===== src/rtl/mem_align_seq.sv =====
// Memory alignment sequencer: turns byte/half/word/dword accesses into one or two bus-aligned beats
// and merges/extends load data. Optional macro MEM_ALIGN_TRAP_EN traps misaligned accesses instead of splitting.
module mem_align_seq #(
    parameter int BUS_BYTES = 4,
    parameter int ADDR_W    = 32
) (
    input  logic                   clk,
    input  logic                   rst,
    input  logic                   flush,
    input  logic                   req_valid,
    output logic                   req_ready,
    input  logic [ADDR_W-1:0]      req_addr,
    input  logic [1:0]             req_size,
    input  logic                   req_we,
    input  logic                   req_signed,
    input  logic [8*BUS_BYTES-1:0] req_wdata,
    output logic                   mem_valid,
    input  logic                   mem_ready,
    output logic [ADDR_W-1:0]      mem_addr,
    output logic [BUS_BYTES-1:0]   mem_we,
    output logic                   mem_re,
    output logic [8*BUS_BYTES-1:0] mem_wdata,
    input  logic [8*BUS_BYTES-1:0] mem_rdata,
    output logic                   resp_valid,
    output logic [8*BUS_BYTES-1:0] resp_rdata,
    output logic                   resp_err,
    output logic                   resp_split,
    output logic                   misalign_exc,
    output logic                   busy
);
    localparam int DW    = 8 * BUS_BYTES;
    localparam int MW    = 2 * BUS_BYTES;
    localparam int OFF_W = $clog2(BUS_BYTES);

    typedef enum logic [2:0] {IDLE, BEAT0, BEAT1, RDWAIT, RESP} state_t;

    // Byte-enable pattern across two consecutive bus words; upper half belongs to the second beat.
    function automatic logic [MW-1:0] lane_mask(input logic [1:0] size, input logic [OFF_W-1:0] off);
        logic [MW-1:0] m;
        m = '0;
        for (int i = 0; i < MW; i++)
            if (i < (1 << size)) m[i] = 1'b1;
        return m << off;
    endfunction

    function automatic logic [2*DW-1:0] lane_data(input logic [DW-1:0] d, input logic [OFF_W-1:0] off);
        logic [2*DW-1:0] w;
        w = {{DW{1'b0}}, d};
        return w << (8 * off);
    endfunction

    function automatic logic [DW-1:0] merge_load(input logic [DW-1:0] rd0, input logic [DW-1:0] rd1,
                                                 input logic [OFF_W-1:0] off, input logic [1:0] size,
                                                 input logic sgn);
        logic [DW-1:0] raw;
        logic [DW-1:0] res;
        logic          s;
        raw = (rd0 >> (8 * off)) | (rd1 << (8 * (BUS_BYTES - int'(off))));
        res = '0;
        s   = 1'b0;
        for (int b = 0; b < BUS_BYTES; b++) begin
            if (b < (1 << size)) res[8*b +: 8] = raw[8*b +: 8];
            if (b == (1 << size) - 1) s = sgn & raw[8*b+7];
        end
        for (int b = 0; b < BUS_BYTES; b++)
            if (b >= (1 << size)) res[8*b +: 8] = {8{s}};
        return res;
    endfunction

    state_t            state_q, state_d;
    logic              split_q, split_d;
    logic              err_q, err_d;
    logic              trap_q, trap_d;
    logic              squash_q, squash_d;
    logic              rd_pend_q, rd_pend_d;
    logic [DW-1:0]     resp_rdata_q, resp_rdata_d;

    logic [ADDR_W-1:0] addr_q, addr_d;
    logic [1:0]        size_q, size_d;
    logic              we_q, we_d;
    logic              sgn_q, sgn_d;
    logic [DW-1:0]     wdata_q, wdata_d;
    logic [DW-1:0]     rd0_q, rd0_d;

    logic [OFF_W-1:0]  off_in;
    logic              illegal_in, split_in, trap_in;
    logic [OFF_W-1:0]  cur_off;
    logic [ADDR_W-1:0] cur_base;
    logic [MW-1:0]     cur_mask;
    logic [2*DW-1:0]   cur_wide;

    assign off_in     = req_addr[OFF_W-1:0];
    assign illegal_in = (1 << req_size) > BUS_BYTES;
    assign split_in   = (int'(off_in) + (1 << req_size)) > BUS_BYTES;
`ifdef MEM_ALIGN_TRAP_EN
    assign trap_in    = !illegal_in && ((int'(off_in) & ((1 << req_size) - 1)) != 0);
`else
    assign trap_in    = 1'b0;
`endif

    assign cur_off  = addr_q[OFF_W-1:0];
    assign cur_base = {addr_q[ADDR_W-1:OFF_W], {OFF_W{1'b0}}};
    assign cur_mask = lane_mask(size_q, cur_off);
    assign cur_wide = lane_data(wdata_q, cur_off);

    // Flush wins over a simultaneous request, so the handshake never completes in that cycle.
    assign req_ready  = (state_q == IDLE) && !flush;
    assign busy       = (state_q != IDLE);
    assign resp_rdata = resp_rdata_q;
    assign resp_err   = resp_valid && err_q;
    assign resp_split = resp_valid && split_q;
`ifdef MEM_ALIGN_TRAP_EN
    assign misalign_exc = (state_q == RESP) && trap_q;
`else
    assign misalign_exc = 1'b0;
`endif

    always_comb begin
        state_d      = state_q;
        split_d      = split_q;
        err_d        = err_q;
        trap_d       = trap_q;
        squash_d     = squash_q;
        rd_pend_d    = rd_pend_q;
        resp_rdata_d = resp_rdata_q;
        addr_d       = addr_q;
        size_d       = size_q;
        we_d         = we_q;
        sgn_d        = sgn_q;
        wdata_d      = wdata_q;
        rd0_d        = rd0_q;
        mem_valid    = 1'b0;
        mem_addr     = '0;
        mem_we       = '0;
        mem_re       = 1'b0;
        mem_wdata    = '0;
        resp_valid   = 1'b0;

        case (state_q)
            IDLE: begin
                if (req_valid && !flush) begin
                    addr_d    = req_addr;
                    size_d    = req_size;
                    we_d      = req_we;
                    sgn_d     = req_signed;
                    wdata_d   = req_wdata;
                    err_d     = illegal_in;
                    trap_d    = trap_in;
                    split_d   = !illegal_in && !trap_in && split_in;
                    squash_d  = 1'b0;
                    rd_pend_d = 1'b0;
                    state_d   = (illegal_in || trap_in) ? RESP : BEAT0;
                end
            end
            BEAT0: begin
                mem_valid = 1'b1;
                mem_addr  = cur_base;
                mem_re    = !we_q;
                mem_we    = cur_mask[BUS_BYTES-1:0] & {BUS_BYTES{we_q}};
                mem_wdata = cur_wide[DW-1:0];
                if (mem_ready) begin
                    if (flush) squash_d = 1'b1;
                    rd_pend_d = !we_q && split_q;
                    state_d   = split_q ? BEAT1 : (we_q ? RESP : RDWAIT);
                end else if (flush) begin
                    state_d = IDLE;
                end
            end
            BEAT1: begin
                mem_valid = 1'b1;
                mem_addr  = cur_base + ADDR_W'(BUS_BYTES);
                mem_re    = !we_q;
                mem_we    = cur_mask[MW-1:BUS_BYTES] & {BUS_BYTES{we_q}};
                mem_wdata = cur_wide[2*DW-1:DW];
                // First-beat read data arrives one cycle after its acceptance, possibly while this beat stalls.
                if (rd_pend_q) begin
                    rd0_d     = mem_rdata;
                    rd_pend_d = 1'b0;
                end
                if (flush) squash_d = 1'b1;
                if (mem_ready) state_d = we_q ? RESP : RDWAIT;
            end
            RDWAIT: begin
                if (flush) squash_d = 1'b1;
                if (!squash_q && !flush)
                    resp_rdata_d = merge_load(split_q ? rd0_q : mem_rdata, split_q ? mem_rdata : '0,
                                              cur_off, size_q, sgn_q);
                state_d = RESP;
            end
            RESP: begin
                resp_valid = !trap_q && !squash_q && !flush;
                state_d    = IDLE;
            end
            default: state_d = IDLE;
        endcase
    end

    always_ff @(posedge clk or posedge rst) begin
        if (rst) begin
            state_q      <= IDLE;
            split_q      <= 1'b0;
            err_q        <= 1'b0;
            trap_q       <= 1'b0;
            squash_q     <= 1'b0;
            rd_pend_q    <= 1'b0;
            resp_rdata_q <= '0;
        end else begin
            state_q      <= state_d;
            split_q      <= split_d;
            err_q        <= err_d;
            trap_q       <= trap_d;
            squash_q     <= squash_d;
            rd_pend_q    <= rd_pend_d;
            resp_rdata_q <= resp_rdata_d;
        end
    end

    always_ff @(posedge clk) begin
        addr_q  <= addr_d;
        size_q  <= size_d;
        we_q    <= we_d;
        sgn_q   <= sgn_d;
        wdata_q <= wdata_d;
        rd0_q   <= rd0_d;
    end

endmodule

===== config.mk =====
export PLATFORM = asap7
export DESIGN_NAME = mem_align_seq
export DESIGN_NICKNAME = d
export VERILOG_FILES = /design/src/rtl/mem_align_seq.sv
export SDC_FILE = /design/constraint.sdc
export NUM_CORES = 1
export LEC_CHECK = 0
export BUFFER_PORTS_ARGS = -buffer_cell BUFx4_ASAP7_75t_R
export CORE_MARGIN = 1.5
export CORE_UTILIZATION = 45
export CORNER = WC
export DETAILED_ROUTE_END_ITERATION = 8
export PLACE_DENSITY = 0.67
export SLEW_MARGIN = 20
export SYNTH_ARGS = -nofsm -noshare
export SYNTH_HDL_FRONTEND = slang
export SYNTH_SLANG_ARGS = --single-unit

===== constraint.sdc =====
# times in ps, capacitances in fF
create_clock -name clk -period 551 [get_ports clk]
set_input_delay 27.55 -clock clk [delete_from_list [all_inputs] [get_ports clk]]
set_output_delay 27.55 -clock clk [all_outputs]
set_load 1 [all_outputs]

# ---- Word level (Yosys, flattened, before mapping)
# Index checks and enable logic that the tools add are counted.
dict set report word_totals {
  register_bits 139
  in_bits 105
  output_inout_bits 108
  wordCells 120
}
dict set report op_classes {
  add_sub_neg 4
  order_cmp 14
  n_eq_ne 11
  n_shift 6
  n_mux 42
  bitwise 7
  reduce_logical 24
}
# operator n
set ops {}
lappend ops {{4-bit by 32-bit less-than comparator with 1-bit output (first input constant)} 4}
lappend ops {{32-bit case mux with 2 select lines} 2}
lappend ops {{3-bit by 32-bit equality test with 1-bit output (first input constant)} 2}
lappend ops {{3-bit by 32-bit >= comparator with 1-bit output (first input constant)} 2}
lappend ops {{32-bit by 4-bit > comparator with 1-bit output (second input constant)} 2}
lappend ops {{3-bit by 32-bit less-than comparator with 1-bit output (first input constant)} 2}
lappend ops {{32-bit two-way mux} 2}
lappend ops {{8-bit two-way mux} 8}
lappend ops {{1-bit by 2-bit << shifter with 32-bit output (first input constant)} 2}
lappend ops {{32-bit by 5-bit << shifter with 64-bit output} 1}
lappend ops {{3-bit by 32-bit adder with 32-bit output} 1}
lappend ops {{32-bit by 3-bit adder with 32-bit output (second input constant)} 1}
lappend ops {{2-bit by 32-bit equality test with 1-bit output (first input constant)} 1}
lappend ops {{1-bit by 32-bit >= comparator with 1-bit output (first input constant)} 1}
lappend ops {{2-bit by 32-bit >= comparator with 1-bit output (first input constant)} 1}
lappend ops {{32-bit zero test} 1}
lappend ops {{1-bit by 32-bit less-than comparator with 1-bit output (first input constant)} 1}
lappend ops {{2-bit by 32-bit less-than comparator with 1-bit output (first input constant)} 1}
lappend ops {{32-bit OR} 1}
lappend ops {{32-bit by 32-bit << shifter with 32-bit output} 1}
lappend ops {{32-bit by 5-bit right shift with 32-bit output} 1}
lappend ops {{32-bit by 2-bit subtractor with 32-bit output (second input constant)} 1}
lappend ops {{3-bit two-way mux} 7}
lappend ops {{1-bit two-way mux} 19}
lappend ops {{20 further kinds} 43}

# ---- Longest topological paths before layout
# Gate-level depths: netlist of the first run.
dict set report logic_depth {
  depth_word 9
  ltp_mapped 9
  ltp_nobuf 6
}

# ---- Least setup slack after synthesis of the first run
# No wires, ideal clock.
dict set report synth_path {
  path_type {reg-to-output}
  start {register addr_q[3]}
  end {output mem_addr[28]}
  arrival_time_ps 500.8
  path_slack_ps 22.6
  path_stages_with_launch 7
  n_path_buf 0
  path_cell_list {DFFHQNx1 > OR5x1 > OR3x1 > OR5x1 > OR3x1 > OR5x1 > AOI21x1}
}
dict set report synth_via {
  elab_chain_len 2
}
# item line_no
set synth_lines {}
lappend synth_lines {{start, declared} 78} ;# logic [ADDR_W-1:0] addr_q, addr_d;
lappend synth_lines {{start signal, assigned} 219} ;# addr_q <= addr_d;
lappend synth_lines {{32-bit by 3-bit adder with 32-bit output} 171} ;# mem_addr = cur_base + ADDR_W'(BUS_BYTES);
lappend synth_lines {{32-bit case mux with 2 select lines} 139} ;# case (state_q)
lappend synth_lines {{end, declared} 19} ;# output logic [ADDR_W-1:0] mem_addr,
# No other way between the ends.

# ---- Worst setup path in the final report of the first run
dict set report layout_path {
  start {register addr_q[2]}
  end {output mem_addr[28]}
}
# The elaborated chain is that of the path after synthesis.

==> impl_metrics.py, run 1 <==
metrics = {
    "floorplan": {
        "die_area_um2": 412,
        "row_cnt": 63,
        "die-width_um": 20.3,
        "floorplan.initialDensity": 0.458,
        "fp.coreArea_um2": 294,
        "die_y_um": 20.3,
        "design.portCount": 213,
    },
    "sta": {
        "worst-slew-pin-transition_ps": 210,
        "max_freq_ghz": 1.53,
        "timing.hold.ws_ps": 5.87,
        "fin_setup_tns_ps": -1312,
        "worst_slack_ps": -104,
        "setup_repair_after_global_routing_missed_its_margin": "yes",
        "timing.final.setup_violations": 32,
        "relative_slew_slack": 0.343,
        "number_of_max_slew_violations_in_the_final_report": 0,
        "fin_worst_skew_ps": 11.0,
        "finalWorstPathRequiredPeriod_ps": 655,
        "timing_hold_violations_final": 0,
        "period_share": 1.19,
    },
    "critical_path": {
        "worst_ep_required_time_ps": 523,
        "start_kind": "flip-flop",
        "critPathMostFrequentCell": "OR5x1",
        "crit_path_end_kind": "output pin",
        "timing.critical_path.cells": "OR5x1, OR3x1, OR5x1, OR3x1, OR5x1, AOI21x1, BUFx4f",
        "setup.worst_path.class": "reg -> out",
        "slowest_stage": "OR5x1",
        "cp_num_buf_inv": 1,
        "critPathMaxStageDelay_ps": 89,
        "critical_path.max_fanout": 4,
        "regToRegSetupSlack_ps": 29,
        "timing.critical_path.arrival_ps": 628,
        "critical-path-top-delay-family": "simple AND/OR/NAND/NOR gates",
    },
    "yosys": {
        "postSynth.asyncResetShare": 0.281,
        "synth_area_leader_cell": "DFFHQNx1",
        "synth.ff_latch_count": 139,
        "post_synthesis_sequential_area_ratio": 0.326,
        "synth.cell_area_um2": 135,
        "dominantRegCellSynth": "DFFHQNx1",
        "syn-instance-count": 1151,
        "yosys_warnings": 1,
        "yosysUniqueCellTypes": 34,
        "synth.top_cell.area_share": 0.216,
        "synth_area_per_cell_um2": 0.117,
        "cells_taking_the_most_area_after_synthesis": "DFFHQNx1, AO21x1, DFFASRHQNx1",
    },
    "placed_design": {
        "numPortBuffers": 209,
        "gp_routability_congestion": 0.578,
        "hpwl_after_dpl_um": 2740,
        "dpl_cell_area_um2": 158,
    },
    "power_and_ir_drop": {
        "power_density_over_the_cells_nw_per_um2": 10900,
        "intPower_mw": 1.30,
        "power.ir.vdd_worst_v": 0.00411,
        "switching_power_mw": 0.780,
        "leakage_nw": 2480,
        "seq_power_share": 0.258,
        "clkPwrFrac": 0.145,
        "swShare": 0.374,
        "pwr-share-comb": 0.597,
        "total_power_mw": 2.09,
    },
    "outcome": {
        "failed_checks": "setup timing",
        "status": "finished with violations",
    },
    "detailed_routing": {
        "dr_drc_count": 0,
        "route.final.wire_length_um": 4100,
        "drt_iter0_markers": 276,
        "antenna_violating_nets_post_route": 0,
        "routed-via-count": 12900,
        "wl_per_cell_um": 2.28,
        "drt-vias-per-instance": 7.20,
        "tritonroute_pass_1_iters": 4,
    },
    "global_routing": {
        "grt_overflow_total": 0,
        "wire_length_of_the_first_global_routing_pass_um": 6010,
        "grt_start_max_net_pins": 65,
        "via_count_of_the_first_global_routing_pass": 11800,
        "grt.total_usage": 0.114,
    },
    "clock_tree": {
        "cts_tree": "done",
        "skew_pair_late_insertion_delay_ps": 129,
        "clk_path_buf_depth": 2,
        "cts_sinks": 139,
        "cts-buffers-inserted": 17,
        "cts.htree.levels": 4,
        "clock_pin_slew_on_the_worst_setup_and_hold_paths_ps": 25,
        "ctsRootBufferMaster": "BUFx4",
    },
    "finish": {
        "areaGrowthSynthToFinish_pct": 41.7,
        "drive_above_1_share": 0.479,
        "layout_commonest_cell": "BUFx2",
        "final_design_area_no_fill_um2": 191,
        "n_antenna_cell": 0,
        "nNetsFinal": 1763,
        "most-common-layout-cells": "BUFx2, AO21x1, BUFx4",
    },
    "run": {
        "max-cap-violations": 0,
    },
    "min_path": {
        "hold_path_class": "in -> reg",
    },
}
==> layout make-up <==
type,count,area (um2)
fill,1526,103
multi-input combinational,787,77.9
timing repair buffer,566,51.0
sequential,139,44.0
clock buffer,23,5.76
inverter,105,4.71
tap,126,3.67
clock inverter,9,2.04
tie,42,1.84
==> registers in the layout (all words and copies together), names as in the netlist <==
| name | count |
|---|---|
| rd0_q | 32 |
| we_q | 1 |
| split_q | 1 |
| err_q | 1 |
| squash_q | 1 |
| state_q | 3 |
| resp_rdata | 32 |
| rd_pend_q | 1 |
| size_q | 2 |
| wdata_q | 32 |
| sgn_q | 1 |
| addr_q | 32 |
==> worst register-to-register path, stage delays in order (launching register included) <==
cell and delay (ps):
DFFHQNx3 104, BUFx2 64, BUFx3 87, AND3x1 89
AO222x2 56, AO21x1 24, AND2x2 31, OA22x2 32
==> what timing repair did <==
item | 4_1_cts | 5_1_grt
hold endpoints to repair | 144 | 18
setup endpoints to repair | 63 | 55
pin swaps | 25 | 29
hold buffers | 241 | 18
gates resized for setup | 51 | 61
setup buffers | 18 | 15
gates cloned | 0 | 7
==> metal layers <==
metal  global-route usage  vias up  wire length, um
M1                      -     4956                -
M2                  0.239     6902             1390
M3                  0.244      943             2080
M4                 0.0423      134              500
M5                 0.0251        0              120
M6                      0        0                0
M7                      0        -                0
==> power groups by stage <==
stage / logic, mW / registers (mW) / clock network (mW)
after global routing: 1.30 / 0.546 / 0.310
final: 1.24 / 0.539 / 0.302
after CTS: 1.19 / 0.537 / 0.301
after detailed placement: 1.10 / 0.549 / 0
after floorplan: 0.857 / 0.535 / 0
after global placement: 1.10 / 0.549 / 0
==> worst paths after layout <==
check / to / cells past startpoint / startpoint
max: mem_addr[28] / 7 / addr_q[2]
min: rd0_q[24] / 4 / mem_rdata[24]
max reg2reg: resp_rdata[12] / 7 / addr_q[0]
min reg2reg: resp_rdata[18] / 1 / resp_rdata[18]
max in group asynchronous: resp_rdata[6] / 5 / rst
min in group asynchronous: resp_rdata[30] / 4 / rst
==> cells by family after synthesis <==
logic type      after synthesis  share of synthesized area
compound gates              435                      0.342
buf+inv                     225                     0.0997
flops                       139                      0.326
other cells                   2                   0.000649
simple gates                350                      0.232
==> Yosys cell counts, drive strengths merged (3+ instances only) <==
library cell  number
OR5               10
DFFASRHQN         39
OA21              54
AND2              67
AOI22             20
AND3              59
AO32              19
AOI21             23
OAI22              8
AND4               3
OR4               10
NOR2              77
OA22              12
DFFHQN           100
OR3               21
OAI21             23
NAND2             92
AO221             14
OA211             43
AO21             202
INV              105
BUF              120
AO22              13
OR2                9
==> through the flow <==
step | util | setup WS [ps] | cells
floorplan | - | 22.6 | 1191
global placement | 0.537 | 24.8 | 1467
detailed placement | 0.537 | 18.0 | 1467
CTS | 0.632 | -97.0 | 1758
global route | 0.649 | -120 | 1797
finish | 0.649 | -104 | 1797
(Power assumes the default switching activity.)
==> run 2, diff against run 1 <==
==> constraint.sdc (replaced) <==
# times in ps, capacitances in fF
create_clock -name clk -period 830 [get_ports clk]
set_input_delay 41.5 -clock clk [delete_from_list [all_inputs] [get_ports clk]]
set_output_delay 41.5 -clock clk [all_outputs]
set_load 1 [all_outputs]
==> impl_metrics.py, run 2 (synthesis results as in run 1) <==
metrics = {
    "outcome": {
        "status": "finished clean",
    },
    "detailed_routing": {
        "routedLengthm2_um": 1330,
        "wl_per_cell_um": 2.30,
        "routed-via-count": 12200,
        "drt-vias-per-instance": 7.34,
        "route.m4.wl_um": 462,
        "route.final.wire_length_um": 3820,
        "tritonroute_pass_1_iters": 4,
        "antenna_violating_nets_post_route": 0,
        "m3_length_um": 1890,
        "drt_iter0_markers": 346,
        "dr_drc_count": 0,
    },
    "finish": {
        "most-common-layout-cells": "BUFx4, BUFx2, AO21x1",
        "n_antenna_cell": 0,
        "layout_commonest_cell": "BUFx4",
        "nNetsFinal": 1624,
        "drive_above_1_share": 0.428,
        "areaGrowthSynthToFinish_pct": 29.8,
        "final_design_area_no_fill_um2": 175,
        "finalNonFillerCells": 1658,
    },
    "clock_tree": {
        "cts.htree.levels": 4,
        "cts.repair.resized": 0,
        "cts_sinks": 139,
        "cts_tree": "done",
        "clock_pin_slew_on_the_worst_setup_and_hold_paths_ps": 24,
        "ctsRootBufferMaster": "BUFx4",
        "cts-buffers-inserted": 17,
        "skew_pair_late_insertion_delay_ps": 127,
        "clk_path_buf_depth": 2,
    },
    "sta": {
        "fin_worst_skew_ps": 8.78,
        "setup_repair_after_global_routing_missed_its_margin": "no",
        "timing_hold_violations_final": 0,
        "max_freq_ghz": 1.25,
        "fin_setup_tns_ps": 0,
        "timing.final.setup_violations": 0,
        "number_of_max_slew_violations_in_the_final_report": 0,
        "worst-slew-pin-transition_ps": 217,
        "finalWorstPathRequiredPeriod_ps": 799,
        "timing.hold.ws_ps": 4.99,
        "relative_slew_slack": 0.322,
        "period_share": 0.963,
    },
    "placed_design": {
        "gp_routability_congestion": 0.558,
        "numPortBuffers": 209,
        "dpl_cell_area_um2": 154,
        "hpwl_after_dpl_um": 2690,
        "placed_cells_incl_taps": 1424,
    },
    "power_and_ir_drop": {
        "swShare": 0.391,
        "pwr-share-comb": 0.574,
        "total_power_mw": 1.24,
        "power.ir.vdd_worst_v": 0.00237,
        "clkPwrFrac": 0.118,
        "leakage_nw": 2150,
        "power_density_over_the_cells_nw_per_um2": 7120,
        "switching_power_mw": 0.486,
        "seq_power_share": 0.308,
        "intPower_mw": 0.756,
    },
    "floorplan": {
        "die_y_um": 20.3,
        "die_area_um2": 412,
        "design.portCount": 213,
        "row_cnt": 63,
        "fp.coreArea_um2": 294,
        "die-width_um": 20.3,
        "floorplan.initialDensity": 0.458,
    },
    "critical_path": {
        "critPathMaxStageDelay_ps": 123,
        "timing.critical_path.cells": "OR5x1, OR3x1, OR5x1, OR3x1, OR5x1, AOI21x1, BUFx4",
        "crit_path_end_kind": "output pin",
        "critical_path.max_fanout": 12,
        "worst_ep_required_time_ps": 789,
        "slowest_stage": "DFFHQNx1",
        "timing.critical_path.arrival_ps": 758,
        "start_kind": "flip-flop",
        "critPathMostFrequentCell": "OR5x1",
        "setup.worst_path.class": "reg -> out",
        "timing.reg2reg.worst_path_depth": 7,
    },
    "global_routing": {
        "wire_length_of_the_first_global_routing_pass_um": 5740,
        "grt.total_usage": 0.109,
        "via_count_of_the_first_global_routing_pass": 11000,
        "grt_start_max_net_pins": 54,
        "grt_overflow_total": 0,
    },
    "run": {
        "max-cap-violations": 0,
    },
    "min_path": {
        "hold_depth": 4,
        "hold_path_class": "in -> reg",
    },
}
-- run 2: cell types whose count changed in the layout (fill, tap and decap cells not counted), sizes merged --
cell     before  now
BUF         589  446
INV         109  119
AND2         69   67
CKINVDC       5    1
-- run 2: area by class of cell --
class	count	area, um2
clock buffer	17	3.37
clock inverter	15	1.65
fill	1612	119
inverter	105	4.68
multi-input combinational	785	77.3
sequential	139	44.0
tap	126	3.67
tie	42	1.84
timing repair buffer	429	38.4
-- run 2: path summary, 6_finish.rpt --
check	endpoint	from	slack, ps
min	addr_q[4]	req_addr[4]	5
max	mem_addr[28]	addr_q[2]	31
min in group asynchronous	resp_rdata[0]	rst	6
min reg2reg	resp_rdata[19]	resp_rdata[19]	84
max reg2reg	rd0_q[10]	state_q[0]	186
max in group asynchronous	resp_rdata[5]	rst	666
-- run 2: power groups by stage --
stage,sequential [mW],combinational [mW],clock [mW]
6_report,0.383,0.715,0.146
5_1_grt,0.389,0.749,0.153
4_1_cts,0.382,0.705,0.147
3_5_place_dp,0.387,0.691,0
3_3_place_gp,0.387,0.687,0
2_1_floorplan,0.355,0.570,0
-- run 2: repair_timing --
| item | CTS | global route |
|---|---|---|
| hold buffers | 184 | 12 |
| setup buffers | 0 | 0 |
| endpoints found under the hold margin | 121 | 12 |
-- run 2: per-layer routing --
layer  global-route usage  up-vias  share of wire
M1                      -     4676              -
M2                  0.229     6527           0.35
M3                  0.226      843           0.50
M4                 0.0464      119           0.12
M5                 0.0264        2          0.034
M6                      0        0              0
M7                      0        -              0
-- run 2: critical path: cells and delay by family, from the launching register on --
kind | cells | cell delay [ps]
AND/OR/NAND/NOR | 5 | 444
AO/OA/AOI/OAI | 1 | 21
buffers and inverters | 1 | 39
flip-flops | 1 | 123
-- run 2: per-stage QoR --
stage	utilization	setup slack (ps)
floorplan	-	288
global placement	0.525	176
detailed placement	0.525	171
CTS	0.588	30.9
global route	0.595	10.0
finish	0.595	30.7
==> run 3, diff against run 2 <==
--- a/config.mk
+++ b/config.mk
@@ -10,6 +10,7 @@
 export CORE_UTILIZATION = 45
 export CORNER = WC
 export DETAILED_ROUTE_END_ITERATION = 8
+export MAX_ROUTING_LAYER = M5
 export PLACE_DENSITY = 0.67
 export SLEW_MARGIN = 20
 export SYNTH_ARGS = -nofsm -noshare
==> impl_metrics.py, run 3 (synthesis results as in run 1) <==
metrics = {
    "sta": {
        "period_share": 0.963,
        "timing.final.setup_violations": 0,
        "worst_slack_ps": 30.9,
        "number_of_max_slew_violations_in_the_final_report": 0,
        "worst-slew-pin-transition_ps": 227,
        "timing_hold_violations_final": 0,
        "fin_setup_tns_ps": 0,
        "fin_worst_skew_ps": 10.1,
        "relative_slew_slack": 0.292,
        "finalWorstPathRequiredPeriod_ps": 799,
        "max_freq_ghz": 1.25,
        "setup_repair_after_global_routing_missed_its_margin": "no",
    },
    "detailed_routing": {
        "m3_length_um": 1910,
        "route.final.wire_length_um": 3820,
        "dr_drc_count": 0,
        "drt-vias-per-instance": 7.28,
        "drt_iter0_markers": 349,
        "tritonroute_pass_1_iters": 4,
        "route.m4.wl_um": 414,
        "routed-via-count": 12200,
        "antenna_violating_nets_post_route": 0,
        "wl_per_cell_um": 2.29,
        "routedLengthm2_um": 1360,
    },
    "global_routing": {
        "via_count_of_the_first_global_routing_pass": 11400,
        "grt_overflow_total": 0,
        "grt.total_usage": 0.144,
        "wire_length_of_the_first_global_routing_pass_um": 5840,
        "grt_start_max_net_pins": 65,
    },
    "clock_tree": {
        "cts_sinks": 139,
        "cts.htree.levels": 4,
        "skew_pair_late_insertion_delay_ps": 129,
        "clock_pin_slew_on_the_worst_setup_and_hold_paths_ps": 26,
        "cts_hold_buffers": 196,
        "post-cts-setup-buffer-count": 0,
        "cts.repair.resized": 0,
        "ctsRootBufferMaster": "BUFx4",
        "clk_path_buf_depth": 2,
        "cts-buffers-inserted": 17,
        "cts_tree": "done",
    },
    "placed_design": {
        "numPortBuffers": 209,
        "gp_routability_congestion": 0.612,
        "post-place-ws_ps": 172,
        "hpwl_after_dpl_um": 2680,
        "placed_cells_incl_taps": 1423,
    },
    "critical_path": {
        "crit_path_end_kind": "output pin",
        "critical_path.max_fanout": 12,
        "regToRegSetupSlack_ps": 179,
        "timing.critical_path.arrival_ps": 758,
        "worst_ep_required_time_ps": 789,
        "setup.worst_path.class": "reg -> out",
        "start_kind": "flip-flop",
    },
    "finish": {
        "layout_commonest_cell": "BUFx2",
        "final-seq-area_um2": 44.0,
        "finalNonFillerCells": 1670,
        "most-common-layout-cells": "BUFx2, BUFx4, AO21x1",
        "areaGrowthSynthToFinish_pct": 31.3,
        "fill_cells": 1621,
        "multi_input_area_um2": 77.3,
        "nNetsFinal": 1636,
        "drive_above_1_share": 0.433,
        "n_antenna_cell": 0,
    },
    "power_and_ir_drop": {
        "power.ir.vdd_worst_v": 0.00224,
        "total_power_mw": 1.25,
        "power_density_over_the_cells_nw_per_um2": 7080,
        "leakage_nw": 2170,
    },
    "floorplan": {
        "row_cnt": 63,
        "floorplan.initialDensity": 0.458,
        "design.portCount": 213,
        "die_y_um": 20.3,
        "die-width_um": 20.3,
        "fp.coreArea_um2": 294,
        "die_area_um2": 412,
    },
    "outcome": {
        "status": "finished clean",
    },
    "run": {
        "max-cap-violations": 0,
    },
    "min_path": {
        "hold_path_class": "in -> reg",
    },
}
==> run 3: changes by cell type in the layout (fill, tap and decap cells not counted), moves of 2 or more <==
cell          previous run  this run
BUFx10                  19        21
BUFx2                  209       221
CKINVDCx5p33             1         4
INVx3                    4         1
==> run 3: stage by stage <==
stage | utilization | area [um2] | hold slack, ps
final | 0.602 | 177 | 9.13
after CTS | 0.594 | 175 | 0.664
after global placement | 0.525 | 154 | 76.1
after detailed placement | 0.525 | 154 | 76.0
after global routing | 0.602 | 177 | 1.41
after floorplan | - | 136 | 54.2
==> run 3: layer usage <==
layer / GRT usage / vias to the layer above / part of all wire
M1: - / 4700 / -
M2: 0.235 / 6520 / 0.36
M3: 0.234 / 807 / 0.50
M4: 0.0397 / 125 / 0.11
M5: 0.0279 / 0 / 0.037
M6: - / 0 / 0
M7: - / - / 0
==> run 3: path summary, 6_finish.rpt <==
path                                start             end  cells after the start
min in group asynchronous             rst  resp_rdata[12]                      5
min reg2reg                resp_rdata[24]  resp_rdata[24]                      1
max in group asynchronous             rst   resp_rdata[3]                      5
max reg2reg                    state_q[0]       rd0_q[24]                      7
min                          req_addr[20]      addr_q[20]                      4
max                             addr_q[2]    mem_addr[28]                      7
==> run 3: where the power goes <==
part,switching [mW],internal (mW)
Combinational,0.324,0.390
Sequential,0.0905,0.293
Clock,0.0741,0.0793
==> run 3: area by class of cell <==
type                    count  share of cell area
tie cells                  42              0.0104
flip-flops and latches    139               0.249
clock inverters            14              0.0143
multi-input cells         785               0.437
clock buffers              18              0.0202
well taps                 126              0.0208
repair buffers            441               0.222
inverters                 105              0.0265
==> run 3: worst max-delay path, cell delays in order (launching register included) <==
cell and delay, ps:
DFFHQNx1 124, OR5x1 108, OR3x1 99, OR5x1 93, OR3x1 64, OR5x1 79
AOI21x1 21, BUFx4 39
